**config.mk**
```make
export PLATFORM = ihp-sg13g2
export DESIGN_NAME = calc_entry
export DESIGN_NICKNAME = d
export VERILOG_FILES = /design/src/rtl/calc_entry.sv
export SDC_FILE = /design/constraint.sdc
export NUM_CORES = 1
export LEC_CHECK = 0
export BUFFER_PORTS_ARGS = -buffer_cell sg13g2_buf_1
export CORE_MARGIN = 22
export CORE_UTILIZATION = 56
export CTS_BUF_LIST = sg13g2_buf_16
export DETAILED_ROUTE_END_ITERATION = 10
export PLACE_DENSITY = 0.81
export SLEW_MARGIN = 20
export SYNTH_ARGS = -nofsm -noshare
export SYNTH_HDL_FRONTEND = slang
export SYNTH_SLANG_ARGS = --single-unit
```
**constraint.sdc**
```tcl
create_clock -name clk -period 1.36 [get_ports clk]
set_input_delay 0.068 -clock clk [delete_from_list [all_inputs] [get_ports clk]]
set_output_delay 0.068 -clock clk [all_outputs]
set_load 0.02 [all_outputs]
```
**src/rtl/calc_entry.sv**
```systemverilog
// Keypad entry sequencer: synchronises key strobes, assembles {opcode, B, A}
// and hands the coded word to the ALU when EQ is accepted.
module calc_entry (
   input  logic        clk,
   input  logic        rst,
   input  logic        key_strobe,
   input  logic [4:0]  key_code,
   output logic [11:0] nr_coded,
   output logic        coded_valid,
   output logic [3:0]  disp_val,
   output logic [2:0]  state,
   output logic        err
);

   typedef enum logic [2:0] {
      IDLE = 3'd0,
      OPA  = 3'd1,
      OPW  = 3'd2,
      OPB  = 3'd3,
      DONE = 3'd4,
      ERR  = 3'd5
   } state_t;

   state_t     st;
   logic       s1, s2, s3;
   logic       ev;
   logic [3:0] a, b, oper;
   logic [3:0] key_val;
   logic       is_digit, is_clr, is_eq, is_op;

   assign state    = st;
   assign ev       = s2 & ~s3;
   assign key_val  = key_code[3:0];
   assign is_digit = ~key_code[4];
   assign is_clr   = (key_code == 5'h10);
   assign is_eq    = (key_code == 5'h1F);
   assign is_op    = key_code[4] && (key_val >= 4'd1) && (key_val <= 4'd13);

   // Synchroniser presets to 1 so a strobe already high at reset release is
   // seen as "old" and produces no event.
   // NOTE: every flop here uses <= so all stages sample the pre-edge values.
   always_ff @(posedge clk or posedge rst) begin
      if (rst) begin
         s1 <= 1'b1;
         s2 <= 1'b1;
         s3 <= 1'b1;
      end else begin
         s1 <= key_strobe;
         s2 <= s1;
         s3 <= s2;
      end
   end

   // Single-process FSM; all outputs registered. Anything not listed as legal
   // for a state sends it to ERR, which only CLR leaves.
   always_ff @(posedge clk or posedge rst) begin
      if (rst) begin
         st          <= IDLE;
         a           <= '0;
         b           <= '0;
         oper        <= '0;
         nr_coded    <= '0;
         disp_val    <= '0;
         coded_valid <= 1'b0;
         err         <= 1'b0;
      end else begin
         coded_valid <= 1'b0;
         if (ev) begin
            if (is_clr) begin
               st       <= IDLE;
               a        <= '0;
               b        <= '0;
               oper     <= '0;
               nr_coded <= '0;
               disp_val <= '0;
               err      <= 1'b0;
            end else begin
               case (st)
                  IDLE: begin
                     if (is_digit) begin
                        a        <= key_val;
                        disp_val <= key_val;
                        st       <= OPA;
                     end else begin
                        st  <= ERR;
                        err <= 1'b1;
                     end
                  end
                  OPA: begin
                     if (is_digit) begin
                        a        <= key_val;
                        disp_val <= key_val;
                     end else if (is_op) begin
                        oper <= key_val;
                        st   <= OPW;
                     end else begin
                        st  <= ERR;
                        err <= 1'b1;
                     end
                  end
                  OPW: begin
                     if (is_digit) begin
                        b        <= key_val;
                        disp_val <= key_val;
                        st       <= OPB;
                     end else if (is_op) begin
                        oper <= key_val;
                     end else begin
                        st  <= ERR;
                        err <= 1'b1;
                     end
                  end
                  OPB: begin
                     if (is_digit) begin
                        b        <= key_val;
                        disp_val <= key_val;
                     end else if (is_eq) begin
                        nr_coded    <= {oper, b, a};
                        coded_valid <= 1'b1;
                        st          <= DONE;
                     end else begin
                        st  <= ERR;
                        err <= 1'b1;
                     end
                  end
                  DONE: begin
                     if (is_digit) begin
                        a        <= key_val;
                        b        <= '0;
                        oper     <= '0;
                        disp_val <= key_val;
                        st       <= OPA;
                     end else if (is_eq) begin
                        coded_valid <= 1'b1;
                     end else begin
                        st  <= ERR;
                        err <= 1'b1;
                     end
                  end
                  default: begin
                     st  <= ERR;
                     err <= 1'b1;
                  end
               endcase
            end
         end
      end
   end

endmodule

```
==> impl_metrics.toml, run 1 <==
[run_status]
status = "finished clean"

[route]
ant_nets = 0
viasPerCell = 6.16
drt_iter0_drc = 99
wire_per_inst_um = 24.1
vias = 1422
firstDrtPassIters = 4
wl_um = 5580
drc_errors = 0

[floorplan]
fp-row-count = 20
tap_cells = 0
ios = 29
die_h_um = 120
dieWidth_um = 120
start_util = 0.569
core_mm2 = 0.00573
dieArea_mm2 = 0.0145

[run]
max_cap_violations = 0

[placed_design]
placed_area_mm2 = 0.00345
port_buffers = 28
place_congestion = 0.475
dp_hpwl_um = 4230

[power_and_ir_drop]
seq_power_share = 0.490
cellPowerDensity_mw_per_mm2 = 1030
combPwrFrac = 0.178
p_int_w = 0.00310
p_clk_frac = 0.332
p_sw_w = 0.000873
ir_worst_vdd_v = 0.00829
p_leak_nw = 144
netSwitchingFraction = 0.220

[clock_tree]
insertion_delay_ns = 0.16
cts_sinks = 36
cts-root-buf = "buf_16"
cts_made_buffers = 9
path_clk_slew_ns = 0.02
clockBufferDepth = 2
ctsResizeCount = 0
cts_hold_buf = 0
htreeDepth = 3
post-cts-setup-buffers = 0
cts_tree = "built"

[setup_path]
critPathMaxStageDelay_ns = 0.22
start_kind = "flip-flop"
crit_fanout = 8
critPathSlowestCell = "dfrbpq_1"
arrival_ns = 1.18
crit_family = "compound AO/OA/AOI/OAI gates"
path_buf_inv = 1
path_class = "flip-flop to flip-flop"
cp-end-kind = "flip-flop"
path_cells = "nor2b_1 > nand4_1 > a21o_1 > buf_1 > o21ai_1"
crit_required_ns = 1.38

[cells_and_area]
regArea_mm2 = 0.00176
fin_area_mm2 = 0.00388
num-fill-cells = 271
area_growth_pct = 18.8
antennaDiodeCount = 0
layout-drive-gt1-share = 0.0693
multi_input_area_mm2 = 0.00124
nets = 237

[logic_synthesis]
yosys_warnings = 1
synth_area_mm2 = 0.00326
yosysSeqAreaShare = 0.541
netlist.area_leader.share = 0.541
yosysTopAreaCell = "dfrbpq_1"
syn_inst = 179
synth_fp_nets = 187
synth.top_cells.by_area = "dfrbpq_1 54%, mux2_1 7.8%, nand2_1 6.9%, o21ai_1 5.3%, buf_8 4.3%"
ys_ff_latch = 36
ys_types = 30
avgSynthCellArea_um2 = 18.2

[timing]
fin_skew_ns = 0.00298
tightestPinTransition_ns = 0.310
fmax_ghz = 0.860
setup_violations = 0
setup_tns_ns = 0
slew_headroom = 0.876
drv_slew = 0
period_share = 0.855
drv_fanout = 0
final_hold_viol_count = 0
final.min_clock_period_ns = 1.16
rsz0062_at_grt = "no"

[global_routing]
gr-usage-all-layers = 0.0586
antenna_found_initial = 0
grt_max_degree = 9
grt_pass1_wl_um = 9120
grt_overflow = 0
first_global_vias = 1415

[hold_path]
hold_path_class = "primary input to flip-flop"
Yosys cell counts, drive strengths merged:
cell type,count
dfrbpq,36
nand2,31
o21ai,19
mux2,14
buf,12
a21oi,10
inv,9
and2,6
nor2,6
nor3,6
a22oi,5
nand3,5
nor4,5
nand4,3
a21o,2
nand2b,2
nor2b,2
a221oi,1
and3,1
nand3b,1
or2,1
or4,1
xnor2,1
logic make-up after synthesis:
logic type,count (synthesis),synth area share
buf+inv,21,0.0779
xor+xnor,1,0.00445
mux,14,0.0779
compound gates,37,0.111
simple gates,70,0.188
flops,36,0.541
worst reg2reg max path, stage delays in order, from the launching register on:
cell and delay (ns):
dfrbpq_1 0.22, nor2b_1 0.18, nand4_1 0.15, a21o_1 0.20, buf_1 0.15, o21ai_1 0.13
cell type report:
class / instances / area share
clock buffer: 9 / 0.105
multi-input combinational: 122 / 0.321
inverter: 9 / 0.0126
timing repair buffer: 51 / 0.100
clock inverter: 4 / 0.00562
sequential: 36 / 0.455
power by group through the flow:
stage	Combinational, W	Clock, W	Sequential (W)
after floorplan	0.000461	0	0.00200
after global placement	0.000693	0	0.00195
after detailed placement	0.000705	0	0.00196
after CTS	0.000710	0.00134	0.00195
after global routing	0.000781	0.00139	0.00198
final	0.000706	0.00132	0.00195
state kept, by name (all words and copies together), names as in the netlist, 3 cells and up:
name	count
a	4
b	4
disp_val	4
nr_coded	12
oper	4
state	3
metal layers:
| layer | part of all wire | global-route usage | up-vias | routed length [um] |
|---|---|---|---|---|
| Metal5 | 0 | 0 | - | 0 |
| Metal4 | 0.049 | 0 | 0 | 276 |
| Metal3 | 0.40 | 0.0766 | 47 | 2250 |
| Metal2 | 0.55 | 0.170 | 621 | 3050 |
| Metal1 | - | - | 754 | - |
final timing paths:
path | endpoint | cells after the start | from | slack (ns)
worst max register to register | nr_coded[7]$_DFFE_PP0P_ | 5 | state[1]$_DFFE_PP0P_ | 0.20
min in group asynchronous | nr_coded[6]$_DFFE_PP0P_ | 2 | rst | 0.23
worst max-delay path | nr_coded[7]$_DFFE_PP0P_ | 5 | state[1]$_DFFE_PP0P_ | 0.20
worst min register to register | s2$_DFF_PP1_ | 0 | s1$_DFF_PP1_ | 0.19
worst min-delay path | s1$_DFF_PP1_ | 2 | key_strobe | 0.02
max in group asynchronous | disp_val[2]$_DFFE_PP0P_ | 4 | rst | 0.76
cells in the final DEF (no fill, tap or decap), types with 6 or more instances in the layout:
master    synthesis  final
buf_1             1     49
dfrbpq_1         36     36
nand2_1          31     31
o21ai_1          19     19
mux2_1           14     14
inv_1             9     13
a21oi_1           9      9
buf_16            0      9
and2_1            6      6
nor3_1            6      6
per-stage QoR:
step	setup WS [ns]	hold slack [ns]	instances	power, W	utilization
after floorplan	0.293	0.119	179	0.00246	-
after global placement	0.207	0.175	218	0.00264	0.601
after detailed placement	0.180	0.177	218	0.00266	0.601
after CTS	0.187	0.0108	231	0.00400	0.676
after global routing	0.0939	0.0122	231	0.00415	0.676
final	0.197	0.0162	231	0.00398	0.676
No activity file was read; power rests on OpenSTA's default activity.
==> run 2: changes to the inputs <==
--- a/config.mk
+++ b/config.mk
@@ -5,6 +5,7 @@
 export SDC_FILE = /design/constraint.sdc
 export NUM_CORES = 1
 export LEC_CHECK = 0
+export ABC_AREA = 1
 export BUFFER_PORTS_ARGS = -buffer_cell sg13g2_buf_1
 export CORE_MARGIN = 22
 export CORE_UTILIZATION = 56
==> run 2 against run 1 <==
Against the previous run: maximum frequency fell by 2.3%; power fell by 5.4%; utilization rose by 3.4 points; worst setup slack got worse by 0.027 ns; final cell count rose by 7.4%; register-to-register slack got worse by 0.03 ns; critical path type unchanged; combinational power fell by 28%; clock power barely moved.
==> impl_metrics.toml, run 2 <==
[timing]
rsz0062_at_grt = "no"
tightestPinTransition_ns = 0.355
fmax_ghz = 0.841
setup_tns_ns = 0
fin_ws_ns = 0.170
final.min_clock_period_ns = 1.19
slew_headroom = 0.858
final_hold_viol_count = 0
fin_skew_ns = 0.00236
drv_slew = 0
setup_violations = 0
period_share = 0.875
drv_fanout = 0

[power_and_ir_drop]
p_clk_frac = 0.351
cellPowerDensity_mw_per_mm2 = 985
netSwitchingFraction = 0.214
p_int_w = 0.00296
ir_worst_vdd_v = 0.00828
combPwrFrac = 0.135
p_sw_w = 0.000803
seq_power_share = 0.514
p_leak_nw = 124

[cells_and_area]
layoutNonFillerInstCount = 248
nets = 254
num-fill-cells = 252
fin_area_mm2 = 0.00382
largest_reg_flops = 12
layout-drive-gt1-share = 0.145
top_register = "nr_coded"
area_growth_pct = 21.0
fin_util = 0.710
final_common_cell = "nand2_1"
mostFrequentLayoutCells = "50 x nand2_1, 40 x buf_1, 36 x dfrbpq_1, 22 x nand2_2, 21 x inv_1"
antennaDiodeCount = 0

[clock_tree]
clockBufferDepth = 2
ctsResizeCount = 0
path_clk_slew_ns = 0.02
insertion_delay_ns = 0.16
cts_made_buffers = 9
cts-root-buf = "buf_16"
cts_sinks = 36
post-cts-setup-buffers = 0
htreeDepth = 3
cts_hold_buf = 0
cts_tree = "built"

[route]
vias = 1391
ant_nets = 0
wire_per_inst_um = 21.4
wl_um = 5310
drt_iter0_drc = 77
viasPerCell = 5.61
drc_errors = 0
firstDrtPassIters = 4

[setup_path]
rrSetupSlack_ns = 0.17
path_class = "flip-flop to flip-flop"
crit_required_ns = 1.40
crit_path_end = "nr_coded[3]$_DFFE_PP0P_"
r2r_cells = 7
crit_path_start = "state[0]$_DFFE_PP0P_"
start_kind = "flip-flop"
reg2reg_to = "nr_coded[3]$_DFFE_PP0P_"
cp-end-kind = "flip-flop"
rr_startpoint = "state[0]$_DFFE_PP0P_"
crit_fanout = 7
arrival_ns = 1.23

[global_routing]
grt_max_degree = 9
grt_overflow = 0
metal4_usage = 0
busiest_layer = "Metal2"
grt_pass1_wl_um = 8630
metal2_usage = 0.151
gr-usage-all-layers = 0.0565
metal3_usage = 0.0840
antenna_found_initial = 0
first_global_vias = 1443

[run]
max_cap_violations = 0

[placed_design]
dp.cells = 235
port_buffers = 28
place_congestion = 0.524
dp_hpwl_um = 4110
placed_area_mm2 = 0.00339
place_ws_ns = 0.189

[floorplan]
fp-row-count = 19
tap_cells = 0
ios = 29
dieArea_mm2 = 0.0142
start_util = 0.587
core_mm2 = 0.00538
die_h_um = 119
dieWidth_um = 119

[run_status]
status = "finished clean"

[logic_synthesis]
yosys_warnings = 1
netlist.area_leader.share = 0.559
yosys-top-cells-count = "50 x nand2_1, 36 x dfrbpq_1, 22 x nand2_2"
synth_ff_type = "dfrbpq_1"
synth_area_mm2 = 0.00316
synth_fp_nets = 209
synth.most_common_cell = "nand2_1"
avgSynthCellArea_um2 = 15.7
synth.top_cells.by_area = "dfrbpq_1 56%, nand2_1 12%, nand2_2 7.6%, nand4_1 4.5%, nor2_1 4.1%"
yosysTopAreaCell = "dfrbpq_1"
ys_types = 19
yosysSeqAreaShare = 0.559
syn_inst = 201
ys_ff_latch = 36

[hold_path]
hold_path_class = "primary input to flip-flop"
run 2: cell count changes in the layout (fill, tap and decap cells not counted), sizes merged, moves of 5 or more:
cell   change
a21oi      -5
mux2      -14
o21ai      -5
and2       -5
nand2     +41
nand4     +10
nor2      +15
inv        +8
a22oi      -5
buf       -11
nor4       -5
run 2: how the worst min path moves through the flow:
stage | from | endpoint | slack [ns] | depth (start not counted)
finish | key_strobe | s1$_DFF_PP1_ | 0.02 | 2
floorplan | key_strobe | s1$_DFF_PP1_ | 0.12 | 1
detailed placement | key_strobe | s1$_DFF_PP1_ | 0.18 | 2
global placement | key_strobe | s1$_DFF_PP1_ | 0.18 | 2
global route | key_strobe | s1$_DFF_PP1_ | 0.02 | 2
CTS | key_strobe | s1$_DFF_PP1_ | 0.02 | 2
run 2: worst max-delay path: stages, from the launching register on:
cell	delay, ns
dfrbpq_1	0.21
inv_1	0.09
nor3_1	0.16
and2_1	0.21
o21ai_1	0.11
buf_1	0.20
nand2_2	0.07
nand2_2	0.04
run 2: power by group through the flow:
stage          clock [W]  combinational, W  sequential [W]
2_1_floorplan          0          0.000291         0.00198
3_3_place_gp           0          0.000496         0.00194
3_5_place_dp           0          0.000502         0.00195
4_1_cts          0.00134          0.000512         0.00194
5_1_grt          0.00138          0.000571         0.00196
6_report         0.00132          0.000508         0.00193
run 2: per-layer routing:
metal,wire length [um],part of all wire
Metal2,3000,0.57
Metal3,2250,0.42
Metal4,57,0.011
Metal5,0,0
run 2: metrics by stage:
step,hold WS [ns],power [W]
2_1_floorplan,0.119,0.00227
3_3_place_gp,0.177,0.00243
3_5_place_dp,0.185,0.00245
4_1_cts,0.0173,0.00379
5_1_grt,0.0211,0.00391
6_report,0.0206,0.00376
run 2: kinds of logic after synthesis:
| family | after synthesis | synth area share |
|---|---|---|
| and+or+nand+nor | 123 | 0.339 |
| buffers and inverters | 23 | 0.0472 |
| AOI/OAI and AO/OA | 19 | 0.0546 |
| DFF | 36 | 0.559 |
run 2: cell type report:
cell class | count | area [um2] | area share
Multi-Input combinational cell | 142 | 1240 | 0.325
Clock inverter | 4 | 21.8 | 0.00570
Clock buffer | 9 | 408 | 0.107
Sequential cell | 36 | 1760 | 0.462
Timing Repair Buffer | 40 | 290 | 0.0760
Inverter | 17 | 92.5 | 0.0242
==> run 3: changes to the inputs <==
--- a/config.mk
+++ b/config.mk
@@ -11,7 +11,7 @@
 export CORE_UTILIZATION = 56
 export CTS_BUF_LIST = sg13g2_buf_16
 export DETAILED_ROUTE_END_ITERATION = 10
-export PLACE_DENSITY = 0.81
+export PLACE_DENSITY_LB_ADDON = 0.12
 export SLEW_MARGIN = 20
 export SYNTH_ARGS = -nofsm -noshare
 export SYNTH_HDL_FRONTEND = slang
==> run 3 against run 2 <==
Against the previous run: final cell count down 0.40%; register-to-register slack about the same; power up 0.23%; clock power is essentially flat; maximum frequency grew 0.40%; combinational power grew 1%; worst hold slack gained 0.0086 ns; critical endpoint is now nr_coded[2]$_DFFE_PP0P_.
==> impl_metrics.toml, run 3 (synthesis gave the netlist of run 2 again) <==
[route]
wire_per_inst_um = 22.2
ant_nets = 0
wl_metal4_um = 231
drt_iter0_drc = 72
wl_um = 5490
metal2_length_um = 3010
wl_metal3_um = 2250
vias = 1462
drc_errors = 0
viasPerCell = 5.92
firstDrtPassIters = 4

[cells_and_area]
mostFrequentLayoutCells = "50 x nand2_1, 36 x dfrbpq_1, 36 x buf_1, 22 x nand2_2, 21 x inv_1"
antennaDiodeCount = 0
multi_input_area_mm2 = 0.00124
area_growth_pct = 21.2
regArea_mm2 = 0.00176
final_common_cell = "nand2_1"
layout-drive-gt1-share = 0.158
nets = 253
num-fill-cells = 247
largest_reg_flops = 12
top_register = "nr_coded"

[timing]
fin_skew_ns = 0.00217
rsz0062_at_grt = "no"
drv_slew = 0
fin_hold_ws_ns = 0.0291
period_share = 0.871
setup_tns_ns = 0
fmax_ghz = 0.844
slew_headroom = 0.851
drv_fanout = 0
tightestPinTransition_ns = 0.373
setup_violations = 0
final.min_clock_period_ns = 1.19
final_hold_viol_count = 0

[clock_tree]
ctsResizeCount = 0
cts_hold_buf = 0
htreeDepth = 3
cts-root-buf = "buf_16"
cts_made_buffers = 9
path_clk_slew_ns = 0.02
post-cts-setup-buffers = 0
insertion_delay_ns = 0.16
cts_sinks = 36
clockBufferDepth = 2
cts_tree = "built"

[run]
max_cap_violations = 0

[setup_path]
crit_path_frequent_cell = "nand2_2"
r2r_cells = 7
rr_startpoint = "state[0]$_DFFE_PP0P_"
reg2reg_to = "nr_coded[2]$_DFFE_PP0P_"
crit_fanout = 8
rrSetupSlack_ns = 0.17
start_kind = "flip-flop"
critPathSlowestCell = "o21ai_1"
path_class = "flip-flop to flip-flop"
path_cells = "inv_1 > nor3_1 > and2_1 > o21ai_1 > buf_2 > nand2_2 > nand2_2"
cp-end-kind = "flip-flop"
crit_required_ns = 1.40
arrival_ns = 1.22
critPathMaxStageDelay_ns = 0.25

[power_and_ir_drop]
ir_worst_vdd_v = 0.0154
power.total_w = 0.00377
p_leak_nw = 122
cellPowerDensity_mw_per_mm2 = 986

[placed_design]
port_buffers = 28
dp_hpwl_um = 4340
place_congestion = 0.497

[hold_path]
hold_path_class = "primary input to flip-flop"
hold_end = "s1$_DFF_PP1_"
holdCritStartpoint = "key_strobe"
min_path_cells = 2

[global_routing]
first_global_vias = 1452
grt_max_degree = 9
grt_pass1_wl_um = 8850
antenna_found_initial = 0
gr-usage-all-layers = 0.0567
grt_overflow = 0

[floorplan]
fp-row-count = 19
core_mm2 = 0.00538
tap_cells = 0
ios = 29
dieWidth_um = 119
dieArea_mm2 = 0.0142
die_h_um = 119
start_util = 0.587

[run_status]
status = "finished clean"
-- run 3: changes by cell type in the layout (fill, tap and decap cells not counted) --
cell,delta
buf_4,+1
buf_1,-4
buf_2,+2
-- run 3: worst max-delay path by stage --
stage / from / to / slack [ns] / cells past startpoint
2_1_floorplan: state[0]$_DFFE_PP0P_ / nr_coded[0]$_DFFE_PP0P_ / 0.31 / 8
3_3_place_gp: state[1]$_DFFE_PP0P_ / nr_coded[1]$_DFFE_PP0P_ / 0.26 / 7
3_5_place_dp: state[0]$_DFFE_PP0P_ / nr_coded[2]$_DFFE_PP0P_ / 0.20 / 7
4_1_cts: state[0]$_DFFE_PP0P_ / nr_coded[2]$_DFFE_PP0P_ / 0.18 / 7
5_1_grt: state[1]$_DFFE_PP0P_ / nr_coded[2]$_DFFE_PP0P_ / 0.08 / 7
6_report: state[0]$_DFFE_PP0P_ / nr_coded[2]$_DFFE_PP0P_ / 0.17 / 7
-- run 3: worst max-delay path: cells and delay by family, from the launching register on --
kind,cells,cell delay (ns)
DFF,1,0.20
and+or+nand+nor,4,0.28
buffers and inverters,2,0.33
AOI/OAI and AO/OA,1,0.25
-- run 3: where the power goes --
group          internal (W)  total, W  switching (W)
logic              0.000173  0.000514       0.000342
registers           0.00182   0.00193       0.000116
clock network      0.000968   0.00132       0.000354
total               0.00296   0.00377       0.000811
-- run 3: metrics by stage --
step            util  instances  setup WS, ns  cell area, um2
6_report       0.711        247         0.175            3820
3_5_place_dp   0.631        234         0.200            3390
3_3_place_gp   0.631        234         0.257            3390
5_1_grt        0.711        247        0.0812            3820
4_1_cts        0.711        247         0.182            3820
2_1_floorplan      -        201         0.306            3160
-- run 3: routing by layer --
layer	share of wire	global-route usage
Metal5	0	0
Metal4	0.042	0
Metal3	0.41	0.0797
Metal2	0.55	0.158
-- run 3: area by class of cell --
cell class	instances	share of cell area
clock inverter	4	0.00570
multi-input combinational	142	0.325
clock buffer	9	0.107
sequential	36	0.461
timing repair buffer	39	0.0769
inverter	17	0.0242
